Note: the PDK is modified. The flow below ran on ASAP7 with modified .lib files, in which the cells' delays, pin capacitances and power were randomly rescaled. The results are therefore not those of the original ASAP7. The other PDK files (.lef, .gds, wire RC) are unchanged.

File: config.mk
export PLATFORM = asap7
export DESIGN_NAME = tl_phase_scheduler_flat
export DESIGN_NICKNAME = d
export VERILOG_FILES = /design/src/rtl/tl_phase_if.sv /design/src/rtl/tl_phase_scheduler.sv /design/src/flat_wrapper.sv
export SDC_FILE = /design/constraint.sdc
export NUM_CORES = 1
export LEC_CHECK = 0
export BUFFER_PORTS_ARGS = -buffer_cell BUFx2_ASAP7_75t_R
export CAP_MARGIN = 20
export CORE_MARGIN = 1
export CORE_UTILIZATION = 50
export CORNER = WC
export CTS_CLUSTER_SIZE = 20
export DETAILED_ROUTE_END_ITERATION = 10
export GPL_TIMING_DRIVEN = 0
export PLACE_DENSITY = 0.75
export SYNTH_ARGS = -nofsm -noshare
export SYNTH_HDL_FRONTEND = slang
export SYNTH_SLANG_ARGS = --single-unit
export WC_NLDM_LIB_FILES = /design/modified/asap7sc7p5t_AO_RVT_SS_nldm_211120.lib /design/modified/asap7sc7p5t_INVBUF_RVT_SS_nldm_220122.lib /design/modified/asap7sc7p5t_OA_RVT_SS_nldm_211120.lib /design/modified/asap7sc7p5t_SIMPLE_RVT_SS_nldm_211120.lib /design/modified/asap7sc7p5t_SEQ_RVT_SS_nldm_220123.lib
File: constraint.sdc
# times in ps, capacitances in fF
create_clock -name clk -period 674 [get_ports clk]
set_input_delay 168.5 -clock clk [delete_from_list [all_inputs] [get_ports clk]]
set_output_delay 168.5 -clock clk [all_outputs]
set_load 2 [all_outputs]
File: src/rtl/tl_phase_if.sv
// Sensor/button inputs and lamp/phase outputs of the intersection phase scheduler.
// master = sensor/controller side, slave = scheduler.
interface tl_phase_if;
  logic       side_car;
  logic       ped_btn;
  logic       hold;
  logic       main_r;
  logic       main_y;
  logic       main_g;
  logic       side_r;
  logic       side_y;
  logic       side_g;
  logic       walk;
  logic [2:0] phase;
  logic       phase_end;

  modport master (
    output side_car, ped_btn, hold,
    input  main_r, main_y, main_g, side_r, side_y, side_g, walk, phase, phase_end
  );

  modport slave (
    input  side_car, ped_btn, hold,
    output main_r, main_y, main_g, side_r, side_y, side_g, walk, phase, phase_end
  );
endinterface

File: src/rtl/tl_phase_scheduler.sv
// Two-road intersection phase sequencer with pedestrian crossing; owns the single
// phase-duration counter. Main road rests on green, side/walk served on demand.
module tl_phase_scheduler #(
  parameter int MAIN_G_TIME = 8,
  parameter int SIDE_G_TIME = 4,
  parameter int YELLOW_TIME = 2,
  parameter int ALLRED_TIME = 1
) (
  input  logic        clk,
  input  logic        rst_n,
  tl_phase_if.slave   bus
);

  typedef enum logic [2:0] {
    MAIN_G = 3'd0,
    MAIN_Y = 3'd1,
    ALL_R1 = 3'd2,
    SIDE_G = 3'd3,
    SIDE_Y = 3'd4,
    ALL_R2 = 3'd5
  } state_e;

  localparam logic [7:0] MG_LAST = 8'(MAIN_G_TIME - 1);
  localparam logic [7:0] SG_LAST = 8'(SIDE_G_TIME - 1);
  localparam logic [7:0] Y_LAST  = 8'(YELLOW_TIME - 1);
  localparam logic [7:0] AR_LAST = 8'(ALLRED_TIME - 1);

  state_e     state_q, state_d, state_nxt;
  logic [7:0] cnt_q, cnt_d;
  logic       req_pend_q, req_pend_d;
  logic       req, exit_ok, adv, illegal;

  assign req = bus.side_car | bus.ped_btn | req_pend_q;

  // Next-state: exit_ok is the phase's own end condition, adv gates it with hold.
  always_comb begin
    state_nxt = ALL_R2;
    exit_ok   = 1'b0;
    illegal   = 1'b0;
    case (state_q)
      MAIN_G: begin exit_ok = (cnt_q == MG_LAST) && req; state_nxt = MAIN_Y; end
      MAIN_Y: begin exit_ok = (cnt_q == Y_LAST);         state_nxt = ALL_R1; end
      ALL_R1: begin exit_ok = (cnt_q == AR_LAST);        state_nxt = SIDE_G; end
      SIDE_G: begin exit_ok = (cnt_q == SG_LAST);        state_nxt = SIDE_Y; end
      SIDE_Y: begin exit_ok = (cnt_q == Y_LAST);         state_nxt = ALL_R2; end
      ALL_R2: begin exit_ok = (cnt_q == AR_LAST);        state_nxt = MAIN_G; end
      default: illegal = 1'b1;
    endcase

    adv = exit_ok && !bus.hold;

    state_d = state_q;
    if (illegal)  state_d = ALL_R2;
    else if (adv) state_d = state_nxt;
  end

  // Counter clears on entry; MAIN_G saturates so an idle main green never wraps.
  always_comb begin
    cnt_d = cnt_q;
    if (illegal || adv)                               cnt_d = 8'd0;
    else if (bus.hold)                                cnt_d = cnt_q;
    else if (state_q == MAIN_G && cnt_q == MG_LAST)   cnt_d = cnt_q;
    else                                              cnt_d = cnt_q + 8'd1;
  end

  // A new request on the SIDE_G entry edge survives the clear.
  always_comb begin
    req_pend_d = req_pend_q;
    if (adv && state_q == ALL_R1) req_pend_d = 1'b0;
    if (bus.side_car || bus.ped_btn) req_pend_d = 1'b1;
  end

  always_ff @(posedge clk or negedge rst_n) begin
    if (!rst_n) begin
      state_q    <= ALL_R2;
      cnt_q      <= 8'd0;
      req_pend_q <= 1'b0;
    end else begin
      state_q    <= state_d;
      cnt_q      <= cnt_d;
      req_pend_q <= req_pend_d;
    end
  end

  always_comb begin
    bus.main_g = (state_q == MAIN_G);
    bus.main_y = (state_q == MAIN_Y);
    bus.main_r = !(bus.main_g || bus.main_y);
    bus.side_g = (state_q == SIDE_G);
    bus.side_y = (state_q == SIDE_Y);
    bus.side_r = !(bus.side_g || bus.side_y);
    bus.walk   = (state_q == SIDE_G);
  end

  assign bus.phase     = state_q;
  // ALL_R2 is the reset state and would otherwise flag its end while in reset.
  assign bus.phase_end = rst_n && adv;

endmodule

File: src/flat_wrapper.sv
// flat-port wrapper written by rule: the top's interface ports become plain ports
module tl_phase_scheduler_flat 
#(
  parameter int MAIN_G_TIME = 8,
  parameter int SIDE_G_TIME = 4,
  parameter int YELLOW_TIME = 2,
  parameter int ALLRED_TIME = 1
)
  (clk, rst_n, bus_side_car, bus_ped_btn, bus_hold, bus_main_r, bus_main_y, bus_main_g, bus_side_r, bus_side_y, bus_side_g, bus_walk, bus_phase, bus_phase_end);
  tl_phase_if bus_i ();
  input  logic clk;
  input  logic rst_n;
  input wire logic [$bits(bus_i.side_car)-1:0] bus_side_car;
  input wire logic [$bits(bus_i.ped_btn)-1:0] bus_ped_btn;
  input wire logic [$bits(bus_i.hold)-1:0] bus_hold;
  output wire logic [$bits(bus_i.main_r)-1:0] bus_main_r;
  output wire logic [$bits(bus_i.main_y)-1:0] bus_main_y;
  output wire logic [$bits(bus_i.main_g)-1:0] bus_main_g;
  output wire logic [$bits(bus_i.side_r)-1:0] bus_side_r;
  output wire logic [$bits(bus_i.side_y)-1:0] bus_side_y;
  output wire logic [$bits(bus_i.side_g)-1:0] bus_side_g;
  output wire logic [$bits(bus_i.walk)-1:0] bus_walk;
  output wire logic [$bits(bus_i.phase)-1:0] bus_phase;
  output wire logic [$bits(bus_i.phase_end)-1:0] bus_phase_end;
  assign bus_i.side_car = bus_side_car;
  assign bus_i.ped_btn = bus_ped_btn;
  assign bus_i.hold = bus_hold;
  assign bus_main_r = bus_i.main_r;
  assign bus_main_y = bus_i.main_y;
  assign bus_main_g = bus_i.main_g;
  assign bus_side_r = bus_i.side_r;
  assign bus_side_y = bus_i.side_y;
  assign bus_side_g = bus_i.side_g;
  assign bus_walk = bus_i.walk;
  assign bus_phase = bus_i.phase;
  assign bus_phase_end = bus_i.phase_end;
  tl_phase_scheduler #(.MAIN_G_TIME(MAIN_G_TIME), .SIDE_G_TIME(SIDE_G_TIME), .YELLOW_TIME(YELLOW_TIME), .ALLRED_TIME(ALLRED_TIME)) u_core (.clk(clk), .rst_n(rst_n), .bus(bus_i));
endmodule
File: asap7_excerpts/config.mk
# Excerpt of asap7/config.mk
# A value set with ?= is a default, which the design's own settings replace.
export DONT_USE_CELLS          = *x1p*_ASAP7* *xp*_ASAP7*
export DONT_USE_CELLS          += SDF* ICG*
export MIN_ROUTING_LAYER       ?= M2
export MIN_CLK_ROUTING_LAYER   ?= M4
export MAX_ROUTING_LAYER       ?= M7
File: asap7_excerpts/tech.lef
# Excerpt of asap7/lef/asap7_tech_1x_201209.lef
LAYER M1
  TYPE ROUTING ;
  DIRECTION VERTICAL ;
  PITCH 0.036 ;
  WIDTH 0.018 ;
END M1
LAYER M2
  TYPE ROUTING ;
  DIRECTION HORIZONTAL ;
  WIDTH 0.018 ;
  PITCH 0.045 0.036 ;
END M2
LAYER M3
  TYPE ROUTING ;
  DIRECTION VERTICAL ;
  PITCH 0.036 ;
  WIDTH 0.018 ;
END M3
LAYER M4
  TYPE ROUTING ;
  DIRECTION HORIZONTAL ;
  PITCH 0.048 ;
  WIDTH 0.024 ;
END M4
LAYER M5
  TYPE ROUTING ;
  DIRECTION VERTICAL ;
  PITCH 0.048 ;
  WIDTH 0.024 ;
END M5
LAYER M6
  TYPE ROUTING ;
  DIRECTION HORIZONTAL ;
  PITCH 0.064 ;
  WIDTH 0.032 ;
END M6
LAYER M7
  TYPE ROUTING ;
  DIRECTION VERTICAL ;
  PITCH 0.064 ;
  WIDTH 0.032 ;
  TYPE ROUTING ;
  DIRECTION VERTICAL ;
END M7
# Excerpt of asap7/lef/asap7sc7p5t_28_R_1x_220121a.lef
SITE asap7sc7p5t
  CLASS CORE ;
  SIZE 0.054 BY 0.270 ;
END asap7sc7p5t
File: asap7_excerpts/setRC.tcl
# Excerpt of asap7/setRC.tcl
# Resistance in kohm and capacitance in fF, per um of wire. Final timing uses extracted values instead.
set_layer_rc -layer M2 -resistance 4.62311E-02 -capacitance 1.84542E-01
set_layer_rc -layer M3 -resistance 3.63251E-02 -capacitance 1.53955E-01
set_layer_rc -layer M4 -resistance 2.03083E-02 -capacitance 1.89434E-01
set_layer_rc -layer M5 -resistance 1.93005E-02 -capacitance 1.71593E-01
set_layer_rc -layer M6 -resistance 1.18619E-02 -capacitance 1.76146E-01
set_layer_rc -layer M7 -resistance 1.25311E-02 -capacitance 1.47030E-01
set_wire_rc -signal -resistance 3.23151E-02 -capacitance 1.73323E-01
set_wire_rc -clock -resistance 5.13971E-02 -capacitance 1.44549E-01
File: asap7_excerpts/modified/cells.lib
/* Modified .lib (not the original ASAP7 values) */
/* An excerpt, not the whole library; the values are the modified ones that the flow read. Cells:
   for some kinds of gate, the type with the most instances after synthesis (run 1). Some cells of
   the worst setup path after synthesis (run 1) are included. Some of that path's arcs have their
   delay table, with only the index points near the path's slews and loads. Of an arc's conditions,
   only those that set its delay on the path are kept. Further tables are examples, with their first
   few index points only. Units and nominal conditions, the same in each file, are given once.
   Everything else is left out. */
/* /design/modified/asap7sc7p5t_AO_RVT_SS_nldm_211120.lib (modified) */
library (asap7sc7p5t_AO_RVT_SS_nldm_211120) {
  delay_model : table_lookup;
  capacitive_load_unit (1,ff);
  leakage_power_unit : "1pW";
  time_unit : "1ps";
  voltage_unit : "1V";
  nom_voltage : 0.63;
  lu_table_template (delay_template_7x7_x1) {
    variable_1 : input_net_transition;
    variable_2 : total_output_net_capacitance;
  }
  cell (AO221x1_ASAP7_75t_R) {
    area : 0.1458;
    pin (Y) {
      direction : output;
      function : "(A1 * A2) + (B1 * B2) + (C)";
      timing () {
        related_pin : "A2";
        timing_sense : positive_unate;
        timing_type : combinational;
        when : "(A1 * !B1 * !B2 * !C)";
        cell_rise (delay_template_7x7_x1) {
          index_1 ("20, 40, 80");
          index_2 ("1.44, 2.88");
          values ( \
            "67.5462, 82.1971", \
            "74.9935, 89.346", \
            "88.6155, 103.295" \
          );
        }
      }
    }
    pin (A1) {
      direction : input;
      capacitance : 0.419669;
    }
    pin (A2) {
      direction : input;
      capacitance : 0.388481;
    }
    pin (B1) {
      direction : input;
      capacitance : 0.46431;
    }
    pin (B2) {
      direction : input;
      capacitance : 0.433019;
    }
    pin (C) {
      direction : input;
      capacitance : 0.429979;
    }
  }
  cell (AOI21x1_ASAP7_75t_R) {
    area : 0.11664;
    leakage_power () {
      value : 1175.7;
    }
    pin (Y) {
      direction : output;
      function : "(!A1 * !B) + (!A2 * !B)";
    }
    pin (A1) {
      direction : input;
      capacitance : 0.988272;
    }
    pin (A2) {
      direction : input;
      capacitance : 0.849938;
    }
    pin (B) {
      direction : input;
      capacitance : 1.0237;
    }
  }
}
/* /design/modified/asap7sc7p5t_INVBUF_RVT_SS_nldm_220122.lib (modified) */
library (asap7sc7p5t_INVBUF_RVT_SS_nldm_211120) {
  lu_table_template (delay_template_7x7_x1) {
    variable_1 : input_net_transition;
    variable_2 : total_output_net_capacitance;
  }
  cell (BUFx2_ASAP7_75t_R) {
    area : 0.0729;
    leakage_power () {
      value : 1188.12;
    }
    pin (Y) {
      direction : output;
      function : "A";
    }
    pin (A) {
      direction : input;
      capacitance : 0.420395;
    }
  }
  cell (BUFx3_ASAP7_75t_R) {
    area : 0.08748;
    pin (Y) {
      direction : output;
      function : "A";
      timing () {
        related_pin : "A";
        timing_sense : positive_unate;
        timing_type : combinational;
        cell_fall (delay_template_7x7_x1) {
          index_1 ("20, 40, 80");
          index_2 ("2.88, 5.76, 11.52");
          values ( \
            "33.4763, 39.1304, 49.1311", \
            "40.4033, 46.0787, 56.0753", \
            "51.3206, 57.2445, 67.4644" \
          );
        }
      }
    }
    pin (A) {
      direction : input;
      capacitance : 0.487797;
    }
  }
  cell (INVx1_ASAP7_75t_R) {
    area : 0.04374;
    leakage_power () {
      value : 346.507;
    }
    pin (Y) {
      direction : output;
      function : "!A";
    }
    pin (A) {
      direction : input;
      capacitance : 0.410924;
    }
  }
  cell (INVx3_ASAP7_75t_R) {
    area : 0.0729;
    pin (Y) {
      direction : output;
      function : "!A";
      timing () {
        related_pin : "A";
        timing_sense : negative_unate;
        timing_type : combinational;
        cell_rise (delay_template_7x7_x1) {
          index_1 ("20, 40");
          index_2 ("2.88, 5.76, 11.52");
          values ( \
            "19.1386, 26.2759, 40.7029", \
            "25.5427, 34.878, 49.5226" \
          );
        }
      }
    }
    pin (A) {
      direction : input;
      capacitance : 1.16594;
    }
  }
}
/* /design/modified/asap7sc7p5t_OA_RVT_SS_nldm_211120.lib (modified) */
library (asap7sc7p5t_OA_RVT_SS_nldm_211120) {
  lu_table_template (delay_template_7x7_x1) {
    variable_1 : input_net_transition;
    variable_2 : total_output_net_capacitance;
  }
  cell (OA211x2_ASAP7_75t_R) {
    area : 0.11664;
    leakage_power () {
      value : 1189.7;
    }
    pin (Y) {
      direction : output;
      function : "(A1 * B * C) + (A2 * B * C)";
    }
    pin (A1) {
      direction : input;
      capacitance : 0.330338;
    }
    pin (A2) {
      direction : input;
      capacitance : 0.351424;
    }
    pin (B) {
      direction : input;
      capacitance : 0.266408;
    }
    pin (C) {
      direction : input;
      capacitance : 0.273864;
    }
  }
  cell (OA31x2_ASAP7_75t_R) {
    area : 0.2187;
    pin (Y) {
      direction : output;
      function : "(A1 * B1) + (A2 * B1) + (A3 * B1)";
      timing () {
        related_pin : "A2";
        timing_sense : positive_unate;
        timing_type : combinational;
        cell_rise (delay_template_7x7_x1) {
          index_1 ("20, 40, 80");
          index_2 ("1.44, 2.88");
          values ( \
            "64.0016, 73.5168", \
            "74.5945, 84.0831", \
            "92.5785, 102.248" \
          );
        }
      }
    }
    pin (A1) {
      direction : input;
      capacitance : 0.59944;
    }
    pin (A2) {
      direction : input;
      capacitance : 0.602549;
    }
    pin (A3) {
      direction : input;
      capacitance : 0.732986;
    }
    pin (B1) {
      direction : input;
      capacitance : 0.340295;
    }
  }
}
/* /design/modified/asap7sc7p5t_SIMPLE_RVT_SS_nldm_211120.lib (modified) */
library (asap7sc7p5t_SIMPLE_RVT_SS_nldm_211120) {
  lu_table_template (delay_template_7x7_x1) {
    variable_1 : input_net_transition;
    variable_2 : total_output_net_capacitance;
  }
  power_lut_template (power_template_7x7_x1) {
    variable_1 : input_transition_time;
    variable_2 : total_output_net_capacitance;
  }
  cell (AND3x1_ASAP7_75t_R) {
    area : 0.08748;
    leakage_power () {
      value : 889.602;
    }
    pin (Y) {
      direction : output;
      function : "(A * B * C)";
      internal_power () {
        related_pin : "C";
        rise_power (power_template_7x7_x1) {
          index_1 ("5, 10");
          index_2 ("0.72, 1.44");
          values ( \
            "0.0581551, 0.0603162", \
            "0.0567672, 0.0588803" \
          );
        }
      }
    }
    pin (A) {
      direction : input;
      capacitance : 0.460881;
    }
    pin (B) {
      direction : input;
      capacitance : 0.429352;
    }
    pin (C) {
      direction : input;
      capacitance : 0.428688;
    }
  }
  cell (AND4x1_ASAP7_75t_R) {
    area : 0.10206;
    pin (Y) {
      direction : output;
      function : "(A * B * C * D)";
      timing () {
        related_pin : "B";
        timing_sense : positive_unate;
        timing_type : combinational;
        cell_rise (delay_template_7x7_x1) {
          index_1 ("20, 40, 80");
          index_2 ("0.72, 1.44, 2.88, 5.76");
          values ( \
            "55.7046, 63.9475, 77.6646, 102.157", \
            "61.6929, 69.746, 83.4375, 107.903", \
            "71.9561, 80.3177, 94.3533, 118.999" \
          );
        }
      }
    }
    pin (A) {
      direction : input;
      capacitance : 0.464571;
    }
    pin (B) {
      direction : input;
      capacitance : 0.42919;
    }
    pin (C) {
      direction : input;
      capacitance : 0.42614;
    }
    pin (D) {
      direction : input;
      capacitance : 0.442244;
    }
  }
  cell (NAND2x1_ASAP7_75t_R) {
    area : 0.08748;
    leakage_power () {
      value : 530.348;
    }
    pin (Y) {
      direction : output;
      function : "(!A) + (!B)";
      timing () {
        related_pin : "A";
        timing_sense : negative_unate;
        timing_type : combinational;
        cell_rise (delay_template_7x7_x1) {
          index_1 ("5, 10, 20");
          index_2 ("0.72, 1.44");
          values ( \
            "27.777, 36.5847", \
            "30.8281, 39.7114", \
            "37.3928, 46.2223" \
          );
        }
      }
    }
    pin (A) {
      direction : input;
      capacitance : 0.934148;
    }
    pin (B) {
      direction : input;
      capacitance : 0.933688;
    }
  }
  cell (NOR2x1_ASAP7_75t_R) {
    area : 0.08748;
    leakage_power () {
      value : 730.366;
    }
    pin (Y) {
      direction : output;
      function : "(!A * !B)";
      timing () {
        related_pin : "A";
        timing_sense : negative_unate;
        timing_type : combinational;
        cell_rise (delay_template_7x7_x1) {
          index_1 ("5, 10");
          index_2 ("0.72, 1.44, 2.88");
          values ( \
            "25.3794, 33.8425, 50.5842", \
            "28.3498, 36.8757, 53.6862" \
          );
        }
      }
    }
    pin (A) {
      direction : input;
      capacitance : 0.73336;
    }
    pin (B) {
      direction : input;
      capacitance : 0.74541;
    }
  }
  cell (OR3x1_ASAP7_75t_R) {
    area : 0.08748;
    leakage_power () {
      value : 865.253;
    }
    pin (Y) {
      direction : output;
      function : "(A) + (B) + (C)";
      timing () {
        related_pin : "A";
        timing_sense : positive_unate;
        timing_type : combinational;
        cell_rise (delay_template_7x7_x1) {
          index_1 ("5, 10, 20");
          index_2 ("0.72, 1.44, 2.88");
          values ( \
            "23.101, 28.9532, 40.1675", \
            "25.1952, 31.0763, 42.3433", \
            "29.3717, 35.2216, 46.3606" \
          );
        }
      }
      internal_power () {
        related_pin : "C";
        rise_power (power_template_7x7_x1) {
          index_1 ("5, 10");
          index_2 ("0.72, 1.44, 2.88");
          values ( \
            "0.0929226, 0.0962555, 0.0988845", \
            "0.0910653, 0.0943993, 0.0972051" \
          );
        }
      }
    }
    pin (A) {
      direction : input;
      capacitance : 0.422868;
    }
    pin (B) {
      direction : input;
      capacitance : 0.393395;
    }
    pin (C) {
      direction : input;
      capacitance : 0.393796;
    }
  }
  cell (TIEHIx1_ASAP7_75t_R) {
    area : 0.04374;
    leakage_power () {
      value : 0.947957;
    }
    pin (H) {
      direction : output;
      function : "1";
    }
  }
  cell (XOR2x2_ASAP7_75t_R) {
    area : 0.16038;
    leakage_power () {
      value : 1448.27;
    }
    pin (Y) {
      direction : output;
      function : "(A * !B) + (!A * B)";
      timing () {
        related_pin : "A";
        timing_sense : positive_unate;
        timing_type : combinational;
        when : "!B";
        cell_rise (delay_template_7x7_x1) {
          index_1 ("5, 10");
          index_2 ("1.44, 2.88, 5.76");
          values ( \
            "45.0313, 53.3546, 67.6956", \
            "47.0169, 55.3224, 69.6533" \
          );
        }
      }
    }
    pin (A) {
      direction : input;
      capacitance : 0.618496;
    }
    pin (B) {
      direction : input;
      capacitance : 0.657844;
    }
  }
}
/* /design/modified/asap7sc7p5t_SEQ_RVT_SS_nldm_220123.lib (modified) */
library (asap7sc7p5t_SEQ_RVT_SS_nldm_220123) {
  lu_table_template (delay_template_7x7) {
    variable_1 : input_net_transition;
    variable_2 : total_output_net_capacitance;
  }
  power_lut_template (passive_power_template_7x1) {
    variable_1 : input_transition_time;
  }
  cell (DFFASRHQNx1_ASAP7_75t_R) {
    area : 0.37908;
    leakage_power () {
      value : 2642.9;
    }
    pin (QN) {
      direction : output;
      function : "IQN";
      timing () {
        related_pin : "CLK";
        timing_sense : non_unate;
        timing_type : rising_edge;
        cell_fall (delay_template_7x7) {
          index_1 ("5, 10");
          index_2 ("1.44, 2.88");
          values ( \
            "136.342, 157.919", \
            "139.158, 160.74" \
          );
        }
      }
    }
    pin (CLK) {
      direction : input;
      capacitance : 0.460021;
      internal_power () {
        when : "(!D * !RESETN * !SETN * !QN)";
        rise_power (passive_power_template_7x1) {
          index_1 ("5, 10");
          values ( \
            "0.184673, 0.183306" \
          );
        }
      }
    }
    pin (D) {
      direction : input;
      capacitance : 0.55948;
    }
    pin (RESETN) {
      direction : input;
      capacitance : 0.746267;
    }
    pin (SETN) {
      direction : input;
      capacitance : 1.08799;
    }
    ff (IQN,IQNN) {
      clear : "!SETN";
      clocked_on : "CLK";
      next_state : "!D";
      preset : "!RESETN";
    }
  }
}
# results with the modified .lib
[Cells and area after synthesis (run 1), for the excerpt's cell types]
Instances and area
  DFFASRHQNx1: count 12, total area 4.549 sq um
  AND3x1: count 11, total area 0.962 sq um
  OR3x1: count 9, total area 0.787 sq um
  BUFx2: count 6, total area 0.437 sq um
  INVx1: count 6, total area 0.262 sq um
  NAND2x1: count 5, total area 0.437 sq um
  OA211x2: count 4, total area 0.467 sq um
  XOR2x2: count 3, total area 0.481 sq um
  AND4x1: count 3, total area 0.306 sq um
  BUFx3: count 3, total area 0.262 sq um
  NOR2x1: count 3, total area 0.262 sq um
  OA31x2: count 2, total area 0.437 sq um
  AOI21x1: count 2, total area 0.233 sq um
  AO221x1: count 1, total area 0.146 sq um
  INVx3: count 1, total area 0.073 sq um
  TIEHIx1: count 1, total area 0.044 sq um
  other types (14): count 27, total area 2.843 sq um
  all cells: count 99, total area 12.991 sq um

[Cell delays on the worst setup path before layout (run 1)]
Ideal clock, no wire load.
Start of the path
  path type: reg-to-output
  launch clock arrival: 0.0 ps
Arc by arc
  DFFASRHQNx1: timing arc CLK->QN, edges rise->fall, slew at the input 0.0 ps, fanout 3, output load 1.53 fF, cell delay 134.8 ps
  BUFx3: timing arc A->Y, edges fall->fall, slew at the input 69.6 ps, fanout 10, output load 6.45 fF, cell delay 55.6 ps
  INVx3: timing arc A->Y, edges fall->rise, slew at the input 30.4 ps, fanout 6, output load 4.07 fF, cell delay 25.9 ps
  AND4x1: timing arc B->Y, edges rise->rise, slew at the input 31.6 ps, fanout 1, output load 0.60 fF, cell delay 57.8 ps
  OA31x2: timing arc A2->Y, edges rise->rise, slew at the input 26.8 ps, fanout 1, output load 0.39 fF, cell delay 60.6 ps
  AO221x1: timing arc A2->Y, edges rise->rise, slew at the input 21.9 ps, fanout 3, output load 1.72 fF, cell delay 71.1 ps
  AND4x1: timing arc B->Y, edges rise->rise, slew at the input 51.8 ps, fanout 1, output load 2.00 fF, cell delay 78.2 ps
At the end point
  arrival: 484.1 ps
  required time: 505.5 ps
  setup slack: 21.4 ps

# results with the modified .lib
==> out/qor.yml, run 1 <==
viasPerCell: 6.058
synth_area_sq_um: 12.99
yosys.area_share.simple_pct: 30.86
rsz0062_at_grt: "yes"
diodes: 0
synth_xor_area_share_pct: 4.938
coreArea_sq_um: 24.41
synth.most_common_cell: "DFFASRHQNx1"
cts_tree: "built"
period_share_pct: 112.6
cp.arrival_ps: 591
port-buffer-count: 15
cap_violations: 0
cp_max_fo: 2
drt-initial-drc-count: 45
dieArea_sq_um: 50.37
cp_common_cell: "BUFx3"
setup_ws_ps: -85.10
wire_per_inst_um: 1.520
yosys.area.top_type: "DFFASRHQNx1"
vdd_ir_drop_max_uv: 2791
cts_made_buffers: 3
clk_pin_slew_ps: 38
cp_slowest_cell: "DFFASRHQNx1"
fmax_mhz: 1317
grt_util_m4_pct: 2.588
grt_pass1_wl_um: 432
die_h_um: 7.097
cp-end-kind: "primary output"
clk_latency_ps: 61
postRouteAntennaNets: 0
synth_ff_type: "DFFASRHQNx1"
violations: "negative setup slack"
slowest_delay_ps: 150
drv_slew: 0
clockRootBuffer: "BUFx2"
routedLengthm2_um: 89
setup_violations: 1
synth.top_cells.by_count: "12 x DFFASRHQNx1, 11 x AND3x1, 9 x OR3x1"
fin_nets: 143
max_slew.worst_pin.slew_ps: 92.61
postSynthCellCount: 99
hold_buffers: 0
grt-busiest-layer: "M2"
min_period_ps: 759.1
synth_cell_type_count: 30
grt_max_degree: 14
leakage_nw: 114.8
routed_wl_um: 263
wl_m4_um: 25
cts.sinks: 12
overflow: 0
min_path_type: "in2async"
vias: 1048
area_delta_synth_final_pct: 28.62
startpoint_type: "flip-flop"
synth_area_leaders: "DFFASRHQNx1 35%, AND3x1 7.4%, OR3x1 6.1%, AND2x2 4.0%, XOR2x2 3.7%"
synthArstFlopShare_pct: 100.0
pin_count: 16
drc: 0
holdWs_ps: 79.55
yosysWarnings: 1
status: "finished with violations"
post-place-ws_ps: -29.54
synth-compound-area-share_pct: 17.96
cts_buffer_depth: 2
ys_seq_area_share_pct: 35.02
drtPass1Iterations: 4
grt_usage_pct: 6.779
hold_violations: 0
wl_m3_um: 137
syn_area_per_cell_sq_um: 0.1312
grt_pass1_vias: 965
fin_skew_ps: 4.517
synth_comb_area_leader: "simple AND/OR/NAND/NOR gates"
m3_usage_pct: 13.74
synth.top_cell.area_share_pct: 35.02
worstPathRequired_ps: 505
htreeDepth: 1
synth_fa_ha_area_share_pct: 0
die_w_um: 7.097
setup_tns_ps: -85.10
power.density_mw_per_mm2: 6656
use_m2_pct: 14.23
drive_gt1_share_pct: 45.99
path_class: "reg2out"
start_util_pct: 53.23
synth_seq_cells: 12
slew_headroom_pct: 71.06
rr_worst_depth: 9
rows: 18
dp_hpwl_um: 191.5
place_congestion: 0.4648
crit_chain: "BUFx3 > XOR2x2 > AND3x1 > OA31x2 > AO221x1 > AND4x1 > BUFx3"
-- power by group --
part / switching, W / internal (W)
sequential: 0.00000459 / 0.0000227
clock: 0.00000588 / 0.00000492
combinational: 0.0000355 / 0.0000375
total: 0.0000460 / 0.0000651
-- cell type report --
cell class / instances / area, sq um
Buffer: 11 / 0.9769
Tie cell: 12 / 0.5249
Inverter: 9 / 0.4520
Sequential cell: 12 / 4.549
Multi-Input combinational cell: 66 / 6.984
Timing Repair Buffer: 23 / 1.808
Fill cell: 136 / 7.698
Clock buffer: 4 / 0.3645
Tap cell: 36 / 1.050
-- sequential cells by signal, indices dropped and copies added (netlist names) --
signal             cells
u_core.bus.phase       3
u_core.cnt_q           8
u_core.req_pend_q      1
-- layer usage --
| layer | vias up | share of wire (%) |
|---|---|---|
| M1 | 399 | - |
| M2 | 556 | 34 |
| M3 | 76 | 52 |
| M4 | 17 | 9.5 |
| M5 | 0 | 4.2 |
| M6 | 0 | 0 |
| M7 | - | 0 |
-- cell families after synthesis --
kind of cell           Yosys count
other                            1
AO/OA/AOI/OAI                   18
XOR/XNOR                         4
flip-flops                      12
buffers and inverters           20
AND/OR/NAND/NOR                 44
-- layout by cell type, fill, tap and decap left out, drive strengths merged --
master / n
OR3: 9
OA21: 2
AOI22: 1
DFFASRHQN: 12
AND3: 11
TIEHI: 12
NOR3: 1
AOI211: 1
AND4: 3
XNOR2: 1
OAI21: 3
BUF: 38
INV: 9
OR2: 4
NAND2: 5
OA211: 4
AND5: 1
AO221: 1
AOI21: 2
XOR2: 3
OR4: 1
AO21: 2
AND2: 6
OA31: 2
NOR2: 3
-- metrics by stage --
step | power, W | instances | util (%) | instance area, sq um
6_report | 0.0001112 | 173 | 68.46 | 16.71
5_1_grt | 0.0001161 | 173 | 68.46 | 16.71
4_1_cts | 0.0001098 | 171 | 67.74 | 16.53
3_5_place_dp | 0.00009443 | 161 | 63.98 | 15.62
3_3_place_gp | 0.00009314 | 161 | 63.98 | 15.62
2_1_floorplan | 0.00008209 | 110 | - | 13.47
-- repair_timing --
action                     4_1_cts  5_1_grt
gates resized for setup          2        0
setup endpoints to repair        2        1
setup buffers                    6        2
pin swaps                        4        0
-- worst max-delay path: cells and delay by family, from the launching register on --
family,cells,cell delay [ps]
flip-flops,1,150
AND/OR/NAND/NOR,2,112
XOR/XNOR,1,64
AO/OA/AOI/OAI,2,127
buffers and inverters,2,75
-- final timing paths --
check / start / to / slack, ps
worst max-delay path: u_core.cnt_q[0] / bus_phase_end / -85
worst min-delay path: rst_n / u_core.bus.phase[1] / 80
worst max register to register: u_core.cnt_q[0] / u_core.bus.phase[2] / 20
max in group asynchronous: rst_n / u_core.bus.phase[0] / 514
worst min register to register: u_core.cnt_q[5] / u_core.cnt_q[5] / 162
min in group clk: u_core.cnt_q[5] / u_core.cnt_q[5] / 162
Power figures use the tool's default switching activity.
==> run 2: changes to the inputs <==
BUFFER_PORTS_ARGS = unset   (was -buffer_cell BUFx2_ASAP7_75t_R)
CORE_ASPECT_RATIO = 1.4   (was unset)
DONT_BUFFER_PORTS = 1   (was unset)
PLACE_DENSITY = 0.7   (was 0.75)
# results with the modified .lib
==> run 2 against run 1 <==
The run still ends with negative setup slack unresolved. Via count fell by 13%. Flip-flop and latch count did not move. Worst setup slack improved by 1.3 ps. Non-clock buffer count fell by 21. Routed wire length fell by 8.7%. Sequential power rose by 3%. Combinational power fell by 15%. Cell count fell by 7.5%. Power fell by 9.7%. First-iteration DRC count fell by 6.7%. Largest cell class unchanged.
==> out/qor.yml, run 2 (synthesis results as in run 1) <==
status: "finished with violations"
violations: "negative setup slack"
wl_m4_um: 19  # -24%
drc: 0  # unchanged
fin_skew_ps: 4.204  # -0.3136 ps
start_util_pct: 51.27  # -2.0 points
crit_chain: "XOR2x2 > AND3x1 > OA31x2 > AO221x1 > AND4x2"
diodes: 0  # unchanged
rsz0062_at_grt: "yes"
largest_reg_flops: 8  # unchanged
rr_worst_depth: 8  # -1
r2r-start: "u_core.bus.phase[1]"
place_area_sq_um: 14.76  # -5.5%
cts.sinks: 12  # unchanged
viasPerCell: 5.669  # -6.4%
setup_violations: 2  # +1
fmax_mhz: 1320  # +0.17%
cts_tree: "built"
grt_pass1_vias: 896  # -7.2%
wl_m3_um: 135  # -1.5%
stdcell_count: 160  # -7.5%
dp_hpwl_um: 183.7  # -4.1%
slew_headroom_pct: 56.58  # -14 points
port-buffer-count: 0  # -15
clk_latency_ps: 60  # about the same
cts_buffer_depth: 2  # unchanged
drt-initial-drc-count: 42  # -6.7%
routedLengthm2_um: 75  # -16%
grt_usage_pct: 6.213  # -0.57 points
period_share_pct: 112.4  # -0.19 points
final_util_pct: 60.47  # -8.0 points
slowest_delay_ps: 165  # +15 ps
dieArea_sq_um: 50.65  # +0.55%
rows: 22  # +4
max_slew.worst_pin.slew_ps: 138.9  # +46.33 ps
grt_max_degree: 14  # unchanged
die_h_um: 8.030  # +13%
vdd_ir_drop_max_uv: 2688  # -3.7%
postLayoutCellArea_sq_um: 15.32  # -8.3%
path_class: "reg2out"
coreArea_sq_um: 25.34  # +3.8%
largest-register: "u_core.cnt_q"
htreeDepth: 1  # unchanged
routed_wl_um: 240  # -8.7%
cp-end-kind: "primary output"
drive_gt1_share_pct: 37.07  # -8.9 points
cp.depth: 5  # -2
critPathTopFamily: "flip-flops"
cap_violations: 0  # unchanged
place_congestion: 0.4668  # +0.43%
r2r_slack_ps: -7  # -28 ps
power.density_mw_per_mm2: 6554  # -1.5%
drv_slew: 0  # unchanged
setup_ws_ps: -83.81  # +1.293 ps
postRouteAntennaNets: 0  # unchanged
startpoint_type: "flip-flop"
holdWs_ps: 23.99  # -55.55 ps
die_w_um: 6.307  # -11%
area_delta_synth_final_pct: 17.96
cts_made_buffers: 3  # unchanged
cp_slowest_cell: "DFFASRHQNx1"
worst-path-buf-inv: 0  # -2
clk_pin_slew_ps: 36  # -2 ps
worstPathRequired_ps: 505  # about the same
min_period_ps: 757.8  # -1.293 ps
min_path_type: "in2async"
cp_max_fo: 3  # +1
clockRootBuffer: "BUFx2"
hold_buffers: 0  # unchanged
cp.arrival_ps: 589  # about the same
pin_count: 16  # unchanged
leakage_nw: 93.74  # -18%
r2r-end: "u_core.cnt_q[0]"
mostFrequentLayoutCells: "12 x DFFASRHQNx1, 12 x TIEHIx1, 11 x AND3x1, 9 x OR3x1, 8 x BUFx2"
setup_tns_ps: -91.14  # -6.041 ps
fin_nets: 122  # -15%
overflow: 0  # unchanged
vias: 907  # -13%
wire_per_inst_um: 1.500  # -1.3%
drtPass1Iterations: 2  # -2
grt_pass1_wl_um: 406  # -6.0%
dp.cells: 154  # -4.3%
hold_violations: 0  # unchanged
run 2: worst max-delay path by stage:
stage	from	end
floorplan	u_core.bus.phase[0]	bus_phase_end
global placement	u_core.cnt_q[0]	u_core.cnt_q[0]
detailed placement	u_core.cnt_q[0]	u_core.cnt_q[0]
CTS	u_core.bus.phase[0]	bus_phase_end
global route	u_core.bus.phase[0]	bus_phase_end
finish	u_core.bus.phase[0]	bus_phase_end
run 2: report_power, final:
part           internal (W)  switching [W]  leakage, nW
sequential        0.0000228     0.00000521         19.2
combinational     0.0000304      0.0000315         71.0
clock            0.00000492     0.00000559         3.56
run 2: layer usage:
| layer | global-route usage, % | up-vias | part of all wire [%] |
|---|---|---|---|
| M1 | - | 357 | - |
| M2 | 11.15 | 491 | 31 |
| M7 | 0 | - | 0 |
| M3 | 14.18 | 48 | 56 |
| M5 | 2.769 | 0 | 4.2 |
| M4 | 1.780 | 11 | 7.9 |
| M6 | 0 | 0 | 0 |
run 2: metrics by stage:
step,setup slack (ps),power (W)
after global placement,-19.99,0.00008802
after CTS,-86.49,0.0001011
final,-83.81,0.0001004
after floorplan,21.41,0.00008209
after detailed placement,-19.01,0.00008847
after global routing,-101.4,0.0001055
run 2: repair_timing:
| item | CTS | global route |
|---|---|---|
| gates cloned | 0 | 0 |
| endpoints found under the setup margin | 2 | 2 |
| setup buffers | 2 | 0 |
| gates resized for setup | 2 | 0 |
| endpoints found under the hold margin | 0 | 0 |
| pin swaps | 1 | 0 |
run 2: layout make-up:
class                      instances  area, sq um
tap                               44        1.283
sequential                        12        4.549
fill                             163        10.02
buffer                            11       0.9769
multi-input combinational         66        6.998
tie                               12       0.5249
clock buffer                       4       0.3645
inverter                           9       0.4520
timing repair buffer               2       0.1750
